===== src/rtl/bcd_pkg.sv =====
// Shared types and constants for single-digit BCD arithmetic blocks.
//   BCD_DIGIT_W   : width of one BCD digit
//   BCD_MAX_DIGIT : largest legal BCD digit value
//   bcd_digit_t   : one 4-bit BCD digit
//   bcd_pair_t    : packed two-digit BCD value, tens in [7:4], units in [3:0]
package bcd_pkg;

  localparam int unsigned BCD_DIGIT_W = 4;
  localparam logic [BCD_DIGIT_W-1:0] BCD_MAX_DIGIT = 4'd9;

  typedef logic [BCD_DIGIT_W-1:0] bcd_digit_t;

  typedef struct packed {
    bcd_digit_t tens;
    bcd_digit_t units;
  } bcd_pair_t;

endpackage


===== src/rtl/bcd_bin7_to_bcd2.sv =====
// Combinational 7-bit binary to two-digit packed BCD converter (shift-add-3).
// Exact for inputs 0..99; larger inputs give an unspecified BCD-shaped value.
//   bin_i : binary value, 0..99
//   bcd_o : packed BCD result {tens, units}
module bcd_bin7_to_bcd2
  import bcd_pkg::*;
(
  input  logic [6:0] bin_i,
  output bcd_pair_t  bcd_o
);

  // Scratch layout: [14:11] tens, [10:7] units, [6:0] remaining binary bits.
  logic [14:0] scratch;

  always_comb begin
    scratch = {8'b0, bin_i};
    for (int unsigned i = 0; i < 7; i++) begin
      if (scratch[10:7] >= 4'd5) scratch[10:7] = scratch[10:7] + 4'd3;
      if (scratch[14:11] >= 4'd5) scratch[14:11] = scratch[14:11] + 4'd3;
      scratch = scratch << 1;
    end
    bcd_o = scratch[14:7];
  end

endmodule


===== src/rtl/bcd_multiplier.sv =====
// Registered single-digit BCD multiplier with 1-cycle latency.
//   clk       : rising-edge clock
//   rst       : asynchronous active-high reset
//   in_valid  : qualifies num1/num2 on the current edge
//   num1,num2 : BCD operand digits
//   res       : packed BCD product {tens, units}, 8'h00 on invalid operands
//   out_valid : res/err carry the result of the operands accepted last edge
//   err       : last accepted operand pair had a digit above 9
module bcd_multiplier
  import bcd_pkg::*;
(
  input  logic       clk,
  input  logic       rst,
  input  logic       in_valid,
  input  logic [3:0] num1,
  input  logic [3:0] num2,
  output logic [7:0] res,
  output logic       out_valid,
  output logic       err
);

  logic      operands_ok;
  logic [6:0] product;
  bcd_pair_t product_bcd;

  bcd_pair_t res_d, res_q;
  logic      err_d, err_q;
  logic      vld_d, vld_q;

  assign operands_ok = (num1 <= BCD_MAX_DIGIT) && (num2 <= BCD_MAX_DIGIT);
  // Only the valid-operand range (max 81) must be exact; wider products are masked.
  assign product     = {3'b0, num1} * {3'b0, num2};

  bcd_bin7_to_bcd2 u_conv (
    .bin_i (product),
    .bcd_o (product_bcd)
  );

  always_comb begin
    res_d = res_q;
    err_d = err_q;
    vld_d = 1'b0;
    if (in_valid) begin
      vld_d = 1'b1;
      err_d = ~operands_ok;
      res_d = operands_ok ? product_bcd : '0;
    end
  end

  always_ff @(posedge clk or posedge rst) begin
    if (rst) begin
      res_q <= '0;
      err_q <= 1'b0;
      vld_q <= 1'b0;
    end else begin
      res_q <= res_d;
      err_q <= err_d;
      vld_q <= vld_d;
    end
  end

  assign res       = res_q;
  assign err       = err_q;
  assign out_valid = vld_q;

endmodule


===== config.mk =====
export PLATFORM = asap7
export DESIGN_NAME = bcd_multiplier
export DESIGN_NICKNAME = d
export VERILOG_FILES = /design/src/rtl/bcd_pkg.sv /design/src/rtl/bcd_bin7_to_bcd2.sv /design/src/rtl/bcd_multiplier.sv
export SDC_FILE = /design/constraint.sdc
export NUM_CORES = 1
export LEC_CHECK = 0
export BUFFER_PORTS_ARGS = -buffer_cell BUFx3_ASAP7_75t_R
export CORE_MARGIN = 2.5
export CORE_UTILIZATION = 45
export CORNER = BC
export CTS_BUF_LIST = BUFx8_ASAP7_75t_R
export DETAILED_ROUTE_END_ITERATION = 16
export MAX_ROUTING_LAYER = M5
export PLACE_DENSITY = 0.66
export RECOVER_POWER = 100
export SLEW_MARGIN = 20
export SYNTH_ARGS = -nofsm -noshare
export SYNTH_HDL_FRONTEND = slang
export SYNTH_SLANG_ARGS = --single-unit

===== constraint.sdc =====
# times in ps, capacitances in fF
create_clock -name clk -period 680 [get_ports clk]
set_input_delay 102 -clock clk [delete_from_list [all_inputs] [get_ports clk]]
set_output_delay 102 -clock clk [all_outputs]
set_load 0.5 [all_outputs]

==> results of run 1 <==
[layer usage]
layer | up-vias | part of all wire | wire length [um]
M1 | 747 | - | -
M2 | 1002 | 0.41 | 198
M3 | 57 | 0.50 | 239
M4 | 7 | 0.067 | 32
M5 | 0 | 0.015 | 7
M6 | 0 | 0 | 0
M7 | - | 0 | 0
[power breakdown]
part	internal (uW)	total [uW]	switching, uW
Combinational	50.4	105	54.1
Sequential	21.7	23.1	1.44
Clock	26.4	35.0	8.51
[critical path, stage by stage]
cell	delay (ps)
BUFx2	26
AND2x2	25
FAx1	54
INVx1	14
FAx1	61
INVx1	18
FAx1	131
INVx1	54
OA211x2	50
AOI22x1	22
XNOR2x1	19
AO22x1	18
[per-stage QoR]
| stage | hold WS, ps | utilization |
|---|---|---|
| floorplan | 36.0 | - |
| global placement | 37.2 | 0.518 |
| detailed placement | 37.6 | 0.518 |
| CTS | 37.9 | 0.532 |
| global route | 39.6 | 0.527 |
| finish | 38.1 | 0.527 |
[cell type report]
class                           instances  area share
Timing Repair Buffer                   20      0.0582
Tap cell                               52      0.0566
Inverter                               28      0.0463
Tie cell                               10      0.0163
Multi-Input combinational cell        152       0.655
Sequential cell                        10       0.142
Clock buffer                            4      0.0261
[logic make-up after synthesis]
logic type	synth area share
buf+inv	0.101
compound gates	0.284
xor+xnor	0.102
flops	0.159
simple gates	0.299
fa+ha+maj	0.0532
other cells	0.00183
[worst min path at each step]
| stage | startpoint | depth (start not counted) | endpoint | slack, ps |
|---|---|---|---|---|
| 6_report | res[6]$_DFFE_PP0P_ | 1 | res[6]$_DFFE_PP0P_ | 38 |
| 5_1_grt | res[6]$_DFFE_PP0P_ | 1 | res[6]$_DFFE_PP0P_ | 40 |
| 4_1_cts | res[6]$_DFFE_PP0P_ | 1 | res[6]$_DFFE_PP0P_ | 38 |
| 3_5_place_dp | res[6]$_DFFE_PP0P_ | 1 | res[6]$_DFFE_PP0P_ | 38 |
| 3_3_place_gp | res[6]$_DFFE_PP0P_ | 1 | res[6]$_DFFE_PP0P_ | 37 |
| 2_1_floorplan | res[6]$_DFFE_PP0P_ | 1 | res[6]$_DFFE_PP0P_ | 36 |
[registers in the layout, indices dropped and copies added, names as in the netlist]
register	count
out_valid	1
res	8
err	1
[cells in the final DEF (no fill, tap or decap), types with 4 or more instances in the layout]
| cell type | synthesis | routed |
|---|---|---|
| INVx1 | 27 | 27 |
| AND2x2 | 12 | 13 |
| BUFx2 | 8 | 13 |
| AND3x1 | 12 | 12 |
| OA21x2 | 12 | 12 |
| XNOR2x2 | 11 | 11 |
| OR3x1 | 11 | 11 |
| DFFASRHQNx1 | 10 | 10 |
| TIEHIx1 | 1 | 10 |
| AO21x1 | 9 | 9 |
| AND4x1 | 8 | 8 |
| NAND2x1 | 7 | 7 |
| OR4x1 | 7 | 7 |
| BUFx3 | 2 | 7 |
| NOR2x1 | 6 | 6 |
| OA211x2 | 6 | 6 |
| OAI21x1 | 5 | 5 |
| OR2x2 | 5 | 5 |
| MAJx2 | 5 | 5 |
| BUFx8 | 0 | 4 |
==> metrics.md, run 1 <==
| Metric | Value |
|---|---|
| CTS sink cnt | 10 |
| Detailed-router iteration count before antenna repair | 4 |
| Cell Count Post-Placement | 272 |
| Fin crit share | 0.854 |
| Die height | 12.3 um |
| DR WL/cell | 1.73 um |
| Pin count of the biggest net entering global routing | 17 |
| Max-cap violations | 0 |
| Register bit total from synthesis | 10 |
| CP Capture Point | res[1]$_DFFE_PP0P_ |
| Slew headroom | 0.403 |
| Most numerous cell in the Yosys netlist | INVx1 |
| Gr busiest metal | M2 |
| Postcts setup bufs | 0 |
| PD cells | 6070 nW/um^2 |
| Hold crit path type | reg2reg |
| Final setup fails | 0 |
| Initial Util | 0.469 |
| R2R depth | 4 |
| Htree depth | 1 |
| Post-DP HPWL | 386 um |
| Worst vdd ir | 1.41 mV |
| CTS max path bufs | 2 |
| Area share of the largest cell type after synthesis | 0.159 |
| Routed Antenna Nets | 0 |
| Worst r2r dst | res[3]$_DFFE_PP0P_ |
| CP max FO | 13 |
| CP Launch Type | primary input |
| Worst r2r src | res[3]$_DFFE_PP0P_ |
| Slew Viols, Final | 0 |
| Via density | 6.57 |
| Leakage power | 0.0161 uW |
| Synth top area cells | DFFASRHQNx1 16%, XNOR2x2 7.4%, OA21x2 5.1%, INVx1 5.0%, AND2x2 4.4% |
| FF-to-FF setup slack | 550 ps |
| Footprint of the multi-input gates | 17.5 um^2 |
| Hold Fails Final Rpt | 0 |
| Cell area after synthesis | 23.8 um^2 |
| Worst EP required | 698 ps |
| Chip width | 12.3 um |
| Fmax | 1720 MHz |
| Starting DRT DRC Count | 118 |
| Post-Place Setup Slack | 81.1 ps |
| Vias in the first global route | 1,620 |
| Die area | 151 um^2 |
| Register area share after synthesis | 0.159 |
| Ys async rst share | 1.00 |
| Total wire length | 478 um |
| RSZ-0062 raised after global routing | false |
| M4 GRT Util | 0.0138 |
| Synth area leader | DFFASRHQNx1 |
| Clk_skew | 0 ps |
| Area growth from synthesis to layout | 12.4% |
| Unique masters post-synth | 42 |
| Status | complete, no violations |
| Worst Path Class, Setup | in2reg |
| Via count | 1,813 |
| Setup TNS | 0 ps |
| Hold Buf Count CTS | 0 |
| First-pass GRT wire length | 762 um |
| M3 usage | 0.0749 |
| # fillers | 286 |
| Final instance area | 26.8 um^2 |
| DRC violations left | 0 |
| Syn avg cell area | 0.117 um^2 |
| Cell Rows | 26 |
| GP Congestion | 0.609 |
| Share of cells above drive strength 1 | 0.379 |
| CTS root buf | BUFx8 |
| Total global-route track usage | 0.0482 |
| Reg area | 3.79 um^2 |
| Slack of the critical path | 99.0 ps |
| Arr. time, crit path | 599 ps |
| CP startpoint | num2[2] |
| M2 GRT Util | 0.0832 |
| YS warnings | 1 |
| Antenna diodes | 0 |
| Core ar. | 50.8 um^2 |
| Fin crit period | 581 ps |
| Post_cts resized | 0 |
| I/O pins | 21 |
| Clock slew at reported path FFs | 8 ps |
| CP Capture Type | flop |
| Final Non-Filler Cells | 276 |
| Measured slew at the worst slew-check pin | 191 ps |
| CTS tree | done |
| Worst skew pair latency | 32 ps |
| Nets | 239 |
| Synth cell count leaders | 27 x INVx1, 12 x AND2x2, 12 x AND3x1, 12 x OA21x2 |
| Synth Flop Type | DFFASRHQNx1 |
| Cell Area, Placed | 26.3 um^2 |
| CTS Buf Count | 3 |
| GR Overflow Total | 0 |
| PortBufs | 20 |
| Overall Power | 163 uW |
| Mapped Cells | 204 |
Power figures use the tool's default switching activity.
==> run 2: changes to the inputs <==
- CORE_MARGIN: 2.5 -> default
- MAX_ROUTING_LAYER: M5 -> default
==> metrics.md, run 2 (synthesized netlist as in run 1, its figures left out) <==
| Metric | Value |
|---|---|
| CTS tree | done |
| Setup TNS | 0 ps |
| Clk_skew | 0 ps |
| I/O pins | 21 |
| CTS Buf Count | 3 |
| Antenna diodes | 0 |
| Commonest non-fill, non-tap cells in the layout | 27 x INVx1, 13 x AND2x2, 13 x BUFx2, 12 x AND3x1, 12 x OA21x2 |
| Leakage power | 0.0161 uW |
| Worst Hold Slack | 38.0 ps |
| CTS root buf | BUFx8 |
| Chip width | 9.28 um |
| Arr. time, crit path | 596 ps |
| Post_cts resized | 0 |
| Total global-route track usage | 0.0657 |
| CP max FO | 13 |
| Worst EP required | 698 ps |
| Worst skew pair latency | 32 ps |
| Slew headroom | 0.415 |
| Initial Util | 0.469 |
| Vias in the first global route | 1,746 |
| Postcts setup bufs | 0 |
| Fin crit share | 0.850 |
| Via density | 6.75 |
| Clock slew at reported path FFs | 8 ps |
| Share of cells above drive strength 1 | 0.379 |
| Worst Path Class, Setup | in2reg |
| Nets | 239 |
| GP Congestion | 0.518 |
| PortBufs | 20 |
| CTS max path bufs | 2 |
| Fin crit period | 578 ps |
| RSZ-0062 raised after global routing | false |
| Max-cap violations | 0 |
| Total wire length | 444 um |
| Via count | 1,864 |
| Hold Buf Count CTS | 0 |
| Hold crit path type | reg2reg |
| Fmax | 1730 MHz |
| Pin count of the biggest net entering global routing | 17 |
| Core ar. | 50.8 um^2 |
| First-pass GRT wire length | 761 um |
| Cell Area, Placed | 26.3 um^2 |
| # fillers | 276 |
| Htree depth | 1 |
| Starting DRT DRC Count | 43 |
| PD cells | 6060 nW/um^2 |
| Hold Fails Final Rpt | 0 |
| DRC violations left | 0 |
| Post-Place Setup Slack | 86.1 ps |
| Final setup fails | 0 |
| Max FFs per register | 8 |
| DR WL/cell | 1.61 um |
| CP Launch Type | primary input |
| Post-DP HPWL | 348 um |
| Measured slew at the worst slew-check pin | 187 ps |
| Commonest non-fill, non-tap cell in the layout | INVx1 |
| GR Overflow Total | 0 |
| Overall Power | 162 uW |
| Detailed-router iteration count before antenna repair | 3 |
| CP Capture Type | flop |
| Routed Antenna Nets | 0 |
| Final instance area | 26.8 um^2 |
| Worst vdd ir | 1.17 mV |
| Slack of the critical path | 102 ps |
| Area growth from synthesis to layout | 12.4% |
| Die height | 9.28 um |
| Slew Viols, Final | 0 |
| Die area | 86.1 um^2 |
| CTS sink cnt | 10 |
| Status | complete, no violations |
| Cell Rows | 26 |
run 2: cell counts in the layout (fill, tap and decap cells not counted):
No cell type changed its count.
run 2: path summary, 6_finish.rpt:
kind                                     from  slack (ps)                  to  depth (start not counted)
max                                   num2[2]         102  res[1]$_DFFE_PP0P_                         12
min                        res[6]$_DFFE_PP0P_          38  res[6]$_DFFE_PP0P_                          1
max reg2reg                res[3]$_DFFE_PP0P_         549  res[3]$_DFFE_PP0P_                          4
min reg2reg                res[6]$_DFFE_PP0P_          38  res[6]$_DFFE_PP0P_                          1
max in group asynchronous                 rst         587  res[5]$_DFFE_PP0P_                          2
min in group asynchronous                 rst          82  res[0]$_DFFE_PP0P_                          2
run 2: critical path: stages:
cell     delay (ps)
BUFx2            26
AND2x2           25
FAx1             55
INVx1            14
FAx1             60
INVx1            18
FAx1            131
INVx1            53
OA211x2          49
AOI22x1          21
XNOR2x1          19
AO22x1           18
run 2: final cells by class:
cell class                 instances  area [um^2]  area share
multi-input combinational        152         17.5       0.655
sequential                        10         3.79       0.142
timing repair buffer              20         1.56      0.0582
tap                               52         1.52      0.0566
inverter                          28         1.24      0.0463
clock buffer                       4        0.700      0.0261
tie                               10        0.437      0.0163
run 2: through the flow:
stage,instances,util
floorplan,213,-
global placement,272,0.518
detailed placement,272,0.518
CTS,276,0.532
global route,276,0.527
finish,276,0.527
run 2: power by group:
| part | switching [uW] | leakage (uW) | total [uW] | internal, uW |
|---|---|---|---|---|
| logic | 53.8 | 0.0144 | 104 | 50.4 |
| registers | 1.41 | 0.00108 | 23.1 | 21.7 |
| clock network | 8.52 | 0.000609 | 35.0 | 26.4 |
run 2: metal layers:
metal	wire length, um	track usage	up-vias
M1	-	-	745
M2	182	0.150	1033
M3	225	0.133	74
M4	25	0.0170	12
M5	11	0.0168	0
M6	0	0	0
M7	0	0	-
==> run 3: changes to the inputs <==
- CTS_BUF_LIST: BUFx8_ASAP7_75t_R -> BUFx4_ASAP7_75t_R BUFx8_ASAP7_75t_R
==> metrics.md, run 3 (synthesized netlist as in run 1, its figures left out) <==
| Metric | Value |
|---|---|
| Overall Power | 152 uW |
| RSZ-0062 raised after global routing | false |
| Via count | 1,888 |
| Total wire length | 440 um |
| DR WL/cell | 1.59 um |
| Fin crit period | 573 ps |
| Slew Viols, Final | 0 |
| CTS root buf | BUFx4 |
| Post-DP HPWL | 348 um |
| Share of cells above drive strength 1 | 0.379 |
| GP Congestion | 0.518 |
| Pin count of the biggest net entering global routing | 17 |
| CP Launch Type | primary input |
| First-pass GRT wire length | 760 um |
| CP Capture Type | flop |
| PD cells | 5730 nW/um^2 |
| CTS tree | done |
| CTS Buf Count | 3 |
| Worst vdd ir | 0.989 mV |
| Max FFs per register | 8 |
| Die area | 86.1 um^2 |
| Hold crit path type | reg2reg |
| Final setup fails | 0 |
| Initial Util | 0.469 |
| Worst Hold Launch | res[6]$_DFFE_PP0P_ |
| Hold Fails Final Rpt | 0 |
| Setup TNS | 0 ps |
| Worst Path Class, Setup | in2reg |
| Measured slew at the worst slew-check pin | 185 ps |
| Worst Hold Slack | 37.9 ps |
| CP max FO | 13 |
| DRC violations left | 0 |
| Fin crit share | 0.843 |
| Chip width | 9.28 um |
| Detailed-router iteration count before antenna repair | 3 |
| Nets | 239 |
| Commonest non-fill, non-tap cell in the layout | INVx1 |
| Commonest non-fill, non-tap cells in the layout | 27 x INVx1, 13 x AND2x2, 13 x BUFx2, 12 x AND3x1, 12 x OA21x2 |
| CTS max path bufs | 2 |
| Worst EP required | 702 ps |
| Routed Antenna Nets | 0 |
| PortBufs | 20 |
| Clock slew at reported path FFs | 11 ps |
| Die height | 9.28 um |
| Worst skew pair latency | 35 ps |
| Cell Rows | 26 |
| Postcts setup bufs | 0 |
| Fmax | 1740 MHz |
| Core ar. | 50.8 um^2 |
| Clk_skew | 0 ps |
| Post_cts resized | 0 |
| Via density | 6.84 |
| Worst r2r src | res[3]$_DFFE_PP0P_ |
| Total global-route track usage | 0.0648 |
| Hold Buf Count CTS | 0 |
| Arr. time, crit path | 595 ps |
| Status | complete, no violations |
| CP startpoint | num2[2] |
| Htree depth | 1 |
| Antenna diodes | 0 |
| CTS sink cnt | 10 |
| I/O pins | 21 |
| Slew headroom | 0.420 |
| GR Overflow Total | 0 |
| Vias in the first global route | 1,750 |
| Starting DRT DRC Count | 49 |
| Area growth from synthesis to layout | 11.4% |
| Leakage power | 0.0159 uW |
| Max-cap violations | 0 |
[run 3: cell types whose count changed in the layout (fill, tap and decap cells not counted)]
cell / change
BUFx4: +3
BUFx8: -3
[run 3: path summary, 6_finish.rpt]
| check | slack (ps) | to | cells after the start |
|---|---|---|---|
| max | 107 | res[1]$_DFFE_PP0P_ | 12 |
| min | 38 | res[6]$_DFFE_PP0P_ | 1 |
| max reg2reg | 549 | res[3]$_DFFE_PP0P_ | 4 |
| min reg2reg | 38 | res[6]$_DFFE_PP0P_ | 1 |
| max in group asynchronous | 591 | out_valid$_DFF_PP0_ | 2 |
| min in group asynchronous | 79 | res[0]$_DFFE_PP0P_ | 2 |
[run 3: layout make-up]
| cell class | instances | area (um^2) |
|---|---|---|
| clock buffers | 4 | 0.481 |
| repair buffers | 20 | 1.56 |
| well taps | 52 | 1.52 |
| fillers | 278 | 24.2 |
| multi-input cells | 152 | 17.5 |
| flip-flops and latches | 10 | 3.79 |
| tie cells | 10 | 0.437 |
| inverters | 28 | 1.24 |
[run 3: routing by layer]
metal / share of wire / wire length, um / vias to the layer above / GRT usage
M7: 0 / 0 / - / 0
M6: 0 / 0 / 0 / 0
M5: 0.018 / 8 / 0 / 0.0108
M4: 0.064 / 28 / 10 / 0.0170
M3: 0.50 / 221 / 79 / 0.134
M2: 0.41 / 181 / 1054 / 0.150
M1: - / - / 745 / -
[run 3: worst max-delay path, stage by stage]
cell,delay (ps)
BUFx2,26
AND2x2,25
FAx1,55
INVx1,14
FAx1,60
INVx1,18
FAx1,130
INVx1,53
OA211x2,49
AOI22x1,21
XNOR2x1,19
AO22x1,18
[run 3: where the power goes]
group          total, uW  switching [uW]  internal [uW]
logic                104            53.8           50.4
clock network       24.9            7.87           17.0
registers           23.0            1.41           21.6
[run 3: through the flow]
stage                     area [um^2]  std cells  utilization  setup slack (ps)
after global placement           26.3        272        0.518              88.0
after global routing             26.6        276        0.523              86.3
after CTS                        26.8        276        0.528               119
after floorplan                  24.2        213            -               118
after detailed placement         26.3        272        0.518              86.1
final                            26.6        276        0.523               107
